--- src/rtl/lzx_coin_pkg.sv ---
// lzx_coin_pkg: coin bus codes, TX FSM states and credit values shared with lzx_VM.
package lzx_coin_pkg;
    localparam logic [1:0] COIN_NONE = 2'b00;
    localparam logic [1:0] COIN_HALF = 2'b01;
    localparam logic [1:0] COIN_ONE  = 2'b10;
    localparam logic [7:0] HALF_UNITS = 8'd1;
    localparam logic [7:0] ONE_UNITS  = 8'd2;
    typedef enum logic [1:0] {IDLE, SEND, GAP} tx_state_t;
endpackage

--- src/rtl/lzx_coin_debounce.sv ---
// lzx_coin_debounce: 2-FF synchroniser, stability counter and one-cycle pulse on debounced rise.
module lzx_coin_debounce #(
    parameter int DEB_CYCLES = 4
) (
    input  logic clk,
    input  logic rst_n,
    input  logic raw,
    output logic rise
);
    logic s1, s2, level;
    logic [7:0] cnt;
    always_ff @(posedge clk or negedge rst_n) begin
        if (!rst_n) begin
            s1    <= 1'b0;
            s2    <= 1'b0;
            level <= 1'b0;
            cnt   <= '0;
            rise  <= 1'b0;
        end else begin
            s1   <= raw;
            s2   <= s1;
            rise <= 1'b0;
            if (s2 == level) cnt <= '0;
            else if (cnt == 8'(DEB_CYCLES - 1)) begin
                level <= s2;
                cnt   <= '0;
                rise  <= s2;
            end else cnt <= cnt + 8'd1;
        end
    end
endmodule

--- src/rtl/lzx_coin_tx.sv ---
// lzx_coin_tx: debounced coin sensors -> FIFO -> single-cycle codes on In with idle gap.
// Optional LZX_COIN_TX_TOTAL_EN adds clr_total/credit_total (0.5-yuan units, saturating).
module lzx_coin_tx
    import lzx_coin_pkg::*;
#(
    parameter int DEB_CYCLES = 4,
    parameter int DEPTH      = 4,
    parameter int GAP_CYCLES = 1
) (
    input  logic                         clk,
    input  logic                         rst_n,
    input  logic                         sens_half,
    input  logic                         sens_one,
    input  logic                         hold,
    output logic [1:0]                   In,
    output logic                         coin_reject,
    output logic [$clog2(DEPTH+1)-1:0]   pending
`ifdef LZX_COIN_TX_TOTAL_EN
    ,
    input  logic                         clr_total,
    output logic [7:0]                   credit_total
`endif
);
    localparam int AW = $clog2(DEPTH);
    localparam int CW = $clog2(DEPTH + 1);
    logic half_rise, one_rise, half_pend, push_req, push, pop, full, gap_last;
    logic [1:0] mem [DEPTH];
    logic [1:0] in_d;
    logic [AW-1:0] wr_ptr, rd_ptr;
    logic [3:0] gap_cnt;
    tx_state_t state, state_d;

    lzx_coin_debounce #(.DEB_CYCLES(DEB_CYCLES)) u_deb_half (
        .clk(clk), .rst_n(rst_n), .raw(sens_half), .rise(half_rise)
    );
    lzx_coin_debounce #(.DEB_CYCLES(DEB_CYCLES)) u_deb_one (
        .clk(clk), .rst_n(rst_n), .raw(sens_one), .rise(one_rise)
    );

    // 1-yuan wins a same-cycle tie; the half coin waits one edge in half_pend
    assign push_req = one_rise | half_rise | half_pend;
    assign full     = pending == CW'(DEPTH);
    assign push     = push_req && !full;

    always_comb begin
        gap_last = gap_cnt == 4'(GAP_CYCLES - 1);
        pop      = pending != '0 && !hold && (state == IDLE || (state == GAP && gap_last));
        in_d     = pop ? mem[rd_ptr] : COIN_NONE;
        state_d  = pop ? SEND : state == SEND ? GAP : (state == GAP && gap_last) ? IDLE : state;
    end

    always_ff @(posedge clk) begin
        if (push) mem[wr_ptr] <= one_rise ? COIN_ONE : COIN_HALF;
    end

    always_ff @(posedge clk or negedge rst_n) begin
        if (!rst_n) begin
            wr_ptr      <= '0;
            rd_ptr      <= '0;
            pending     <= '0;
            half_pend   <= 1'b0;
            coin_reject <= 1'b0;
            state       <= IDLE;
            gap_cnt     <= '0;
            In          <= COIN_NONE;
        end else begin
            half_pend   <= one_rise & half_rise;
            coin_reject <= push_req & full;
            wr_ptr      <= push ? wr_ptr + AW'(1) : wr_ptr;
            rd_ptr      <= pop ? rd_ptr + AW'(1) : rd_ptr;
            pending     <= pending + CW'(push) - CW'(pop);
            state       <= state_d;
            gap_cnt     <= state == GAP ? gap_cnt + 4'd1 : '0;
            In          <= in_d;
        end
    end

`ifdef LZX_COIN_TX_TOTAL_EN
    logic [7:0] add;
    logic [8:0] sum;
    assign add = In == COIN_ONE ? ONE_UNITS : HALF_UNITS;
    assign sum = {1'b0, credit_total} + {1'b0, add};
    always_ff @(posedge clk or negedge rst_n) begin
        if (!rst_n) credit_total <= '0;
        else if (clr_total) credit_total <= '0;
        else if (state == SEND && In != COIN_NONE) credit_total <= sum[8] ? 8'hFF : sum[7:0];
    end
`endif
endmodule
--- config.mk ---
export PLATFORM = ihp-sg13g2
export DESIGN_NAME = lzx_coin_tx
export DESIGN_NICKNAME = d
export VERILOG_FILES = /design/src/rtl/lzx_coin_pkg.sv /design/src/rtl/lzx_coin_debounce.sv /design/src/rtl/lzx_coin_tx.sv
export SDC_FILE = /design/constraint.sdc
export NUM_CORES = 1
export LEC_CHECK = 0
export ABC_AREA = 1
export BUFFER_PORTS_ARGS = -buffer_cell sg13g2_buf_2
export CORE_ASPECT_RATIO = 1.1
export CORE_UTILIZATION = 50
export DETAILED_ROUTE_END_ITERATION = 12
export GPL_TIMING_DRIVEN = 1
export PLACE_DENSITY = 0.77
export RECOVER_POWER = 25
export SLEW_MARGIN = 30
export SYNTH_ARGS = -nofsm -noshare
export SYNTH_HDL_FRONTEND = slang
export SYNTH_SLANG_ARGS = --single-unit
--- constraint.sdc ---
create_clock -name clk -period 1.1 [get_ports clk]
set_input_delay 0.055 -clock clk [delete_from_list [all_inputs] [get_ports clk]]
set_output_delay 0.055 -clock clk [all_outputs]
set_load 0.005 [all_outputs]
==> impl_metrics.env <==
export IMPL_status="finished, final reports clean"
export IMPL_via_per_inst=5.25
export IMPL_postSynthAreaPerCell_sq_um=17.5
export IMPL_drt_iter0_drc=34
export IMPL_pin_count=11
export IMPL_grt_util_all_layers_pct=4.84
export IMPL_ys_seq_area_share_pct=62.0
export IMPL_synth_compound_area_share_pct=5.76
export IMPL_critPathLaunchType="flop"
export IMPL_power_ir_vdd_worst_uv=7120
export IMPL_timing_worst_setup_path_type="flop to flop"
export IMPL_core_sq_um=7580
export IMPL_design_die_area_sq_um=15100
export IMPL_minimum_clock_period_ns=1.00
export IMPL_period_share_pct=91.3
export IMPL_detailed_place_hpwl_mm=3.44
export IMPL_dieWidth_um=119
export IMPL_xor_xnor_fraction_of_synth_area_pct=3.75
export IMPL_ant_nets=0
export IMPL_area_growth_synth_to_final_pct=11.3
export IMPL_syn_inst=221
export IMPL_placement_rows=24
export IMPL_final_cell_mix="sg13g2_dfrbpq_1 (46), sg13g2_inv_1 (43), sg13g2_nor2_1 (32), sg13g2_nor3_1 (19), sg13g2_nand2_1 (16)"
export IMPL_fin_tns_setup_ns=0
export IMPL_total_power_mw=4.95
export IMPL_port_buffers=10
export IMPL_leakage_power_of_the_design_nw=226
export IMPL_post_synth_and_or_nand_nor_area_fraction_pct=22.6
export IMPL_tritoncts="built"
export IMPL_drt_first_pass_iters=4
export IMPL_grt_start_max_net_pins=9
export IMPL_synth_top_flop_cell="sg13g2_dfrbpq_1"
export IMPL_antenna_cells_inserted=0
export IMPL_hold_violations=0
export IMPL_maxClockFrequency_mhz=995
export IMPL_worst_r2r_setup_slack_ns=0.1
export IMPL_timing_worst_slew_pin_value_ns=0.315
export IMPL_yosysWarningCount=1
export IMPL_first_global_vias=1452
export IMPL_crit_path_end_kind="flop"
export IMPL_start_util_pct=51.1
export IMPL_finalWeightedCongestion=0.454
export IMPL_vias=1407
export IMPL_mostFrequentLayoutCell="sg13g2_dfrbpq_1"
export IMPL_cts_path_max_buffers=2
export IMPL_power_per_cell_area_nw_per_um2=1150
export IMPL_ys_seq_elements=49
export IMPL_wirelength_mm=4.71
export IMPL_setup_ws_ns=0.0954
export IMPL_filler_cell_count=401
export IMPL_report_final_slew_viol_count=0
export IMPL_crit_path_max_fo=5
export IMPL_netlist_cell_type_count=22
export IMPL_h_tree_depth=3
export IMPL_worst_ep_arrival_ns=1.12
export IMPL_grt_remaining_overflow=0
export IMPL_die_y_extent_um=127
export IMPL_fanout_violations=0
export IMPL_muxShareOfSynthArea_pct=0
export IMPL_detail_route_wl_per_cell_um=17.6
export IMPL_timing_max_cap_violations=0
export IMPL_final_nets=268
export IMPL_cts_sinks=49
export IMPL_clock_root_buffer="sg13g2_buf_4"
export IMPL_tritoncts_num_buffers=9
export IMPL_min_delay_path_class="flop to flop"
export IMPL_timing_slew_headroom_pct=87.4
export IMPL_grt_setup_unrepaired="no"
export IMPL_clock_latency_ns=0.23
export IMPL_syn_cell_area_sq_um=3870
export IMPL_tap_cell_count=0
export IMPL_final_setup_skew_ns=0.00533
export IMPL_synth_comb_area_leader="simple AND/OR/NAND/NOR gates"
export IMPL_pre_cts_slack_ns=0.0866
export IMPL_remaining_drcs=0
export IMPL_grt_first_pass_wirelength_mm=8.00
export IMPL_clkTransAtPathRegs_ns=0.05
export IMPL_report_final_setup_viol=0
export IMPL_crit_required_ns=1.22
export IMPL_number_of_antenna_violations_at_the_first_check_in_global_routing=0
export IMPL_drive_gt1_share_pct=18.7
==> Yosys cell counts, types with 3 or more instances <==
master           instances  area share, %
sg13g2_dfrbpq_1         49             62
sg13g2_o21ai_1           8            1.9
sg13g2_inv_1            36            5.1
sg13g2_nand2_1          17            3.2
sg13g2_nor3_1           19            4.5
sg13g2_nor2_2            5            1.4
sg13g2_a21oi_1           7            1.6
sg13g2_xnor2_1           7            2.6
sg13g2_a21o_1            4            1.3
sg13g2_nand2_2          14            3.9
sg13g2_nor2b_2           5            1.6
sg13g2_nor2_1           32            6.0
sg13g2_nand3_1           3           0.70
sg13g2_xor2_1            3            1.1
==> sequential cells by signal, summed over array words and instances (netlist names), 2 cells and up <==
| register | flops |
|---|---|
| In | 2 |
| gap_cnt | 4 |
| mem | 8 |
| pending | 3 |
| rd_ptr | 2 |
| state | 2 |
| u_deb_half.cnt | 8 |
| u_deb_one.cnt | 8 |
| wr_ptr | 2 |
==> worst paths after layout <==
check                             startpoint  cells after the start          endpoint
worst max register to register    pending[0]                     10        pending[2]
worst max-delay path              pending[0]                     10        pending[2]
worst min register to register  u_deb_one.s1                      0      u_deb_one.s2
max in group asynchronous              rst_n                      2        gap_cnt[0]
worst min-delay path            u_deb_one.s1                      0      u_deb_one.s2
min in group asynchronous              rst_n                      2  u_deb_one.cnt[2]
==> per-layer routing <==
| layer | wire length, um | share of wire [%] | track usage [%] |
|---|---|---|---|
| Metal4 | 44 | 0.94 | 0 |
| Metal3 | 1900 | 40 | 7.55 |
| Metal2 | 2760 | 59 | 12.4 |
| Metal5 | 0 | 0 | 0 |
==> through the flow <==
step                cell area [sq um]  instances  utilization (%)  hold WS (ns)
global placement                 4090        249             54.0         0.146
CTS                              4290        267             56.7         0.182
floorplan                        3920        228                -        0.0872
finish                           4310        268             56.9         0.198
detailed placement               4090        249             54.0         0.146
global route                     4310        268             56.9         0.203
==> power by group <==
part	switching (mW)	internal, mW
registers	0.219	3.07
clock network	0.390	0.321
logic	0.519	0.429
==> what timing repair did <==
| item | CTS | global route |
|---|---|---|
| setup endpoints to repair | 0 | 6 |
| hold buffers | 2 | 0 |
| endpoints found under the hold margin | 2 | 0 |
| setup buffers | 0 | 1 |
| resized for setup | 0 | 4 |
==> area by class of cell <==
class / count / area (sq um) / area share, %
Tie cell: 8 / 58.1 / 1.35
Clock buffer: 9 / 131 / 3.03
Multi-Input combinational cell: 132 / 1250 / 28.9
Inverter: 39 / 221 / 5.14
Sequential cell: 49 / 2410 / 55.8
Timing Repair Buffer: 24 / 209 / 4.84
Clock inverter: 7 / 38.1 / 0.884
==> kinds of logic after synthesis <==
family | Yosys count
XOR/XNOR | 10
AO/OA/AOI/OAI | 22
AND/OR/NAND/NOR | 100
flip-flops | 49
other | 1
buffers and inverters | 39
==> critical path, cell delays in order (launching register included) <==
cell and delay [ns]:
sg13g2_dfrbpq_2 0.21, sg13g2_nor2_2 0.08, sg13g2_nand2_2 0.06, sg13g2_nand2_2 0.07, sg13g2_nor2b_2 0.12, sg13g2_nor2b_2 0.04, sg13g2_nor2_1 0.11, sg13g2_nand2_2 0.09
sg13g2_nand2_2 0.04, sg13g2_nand2_2 0.04, sg13g2_nand2_2 0.03
No activity file was read; power rests on OpenSTA's default activity.
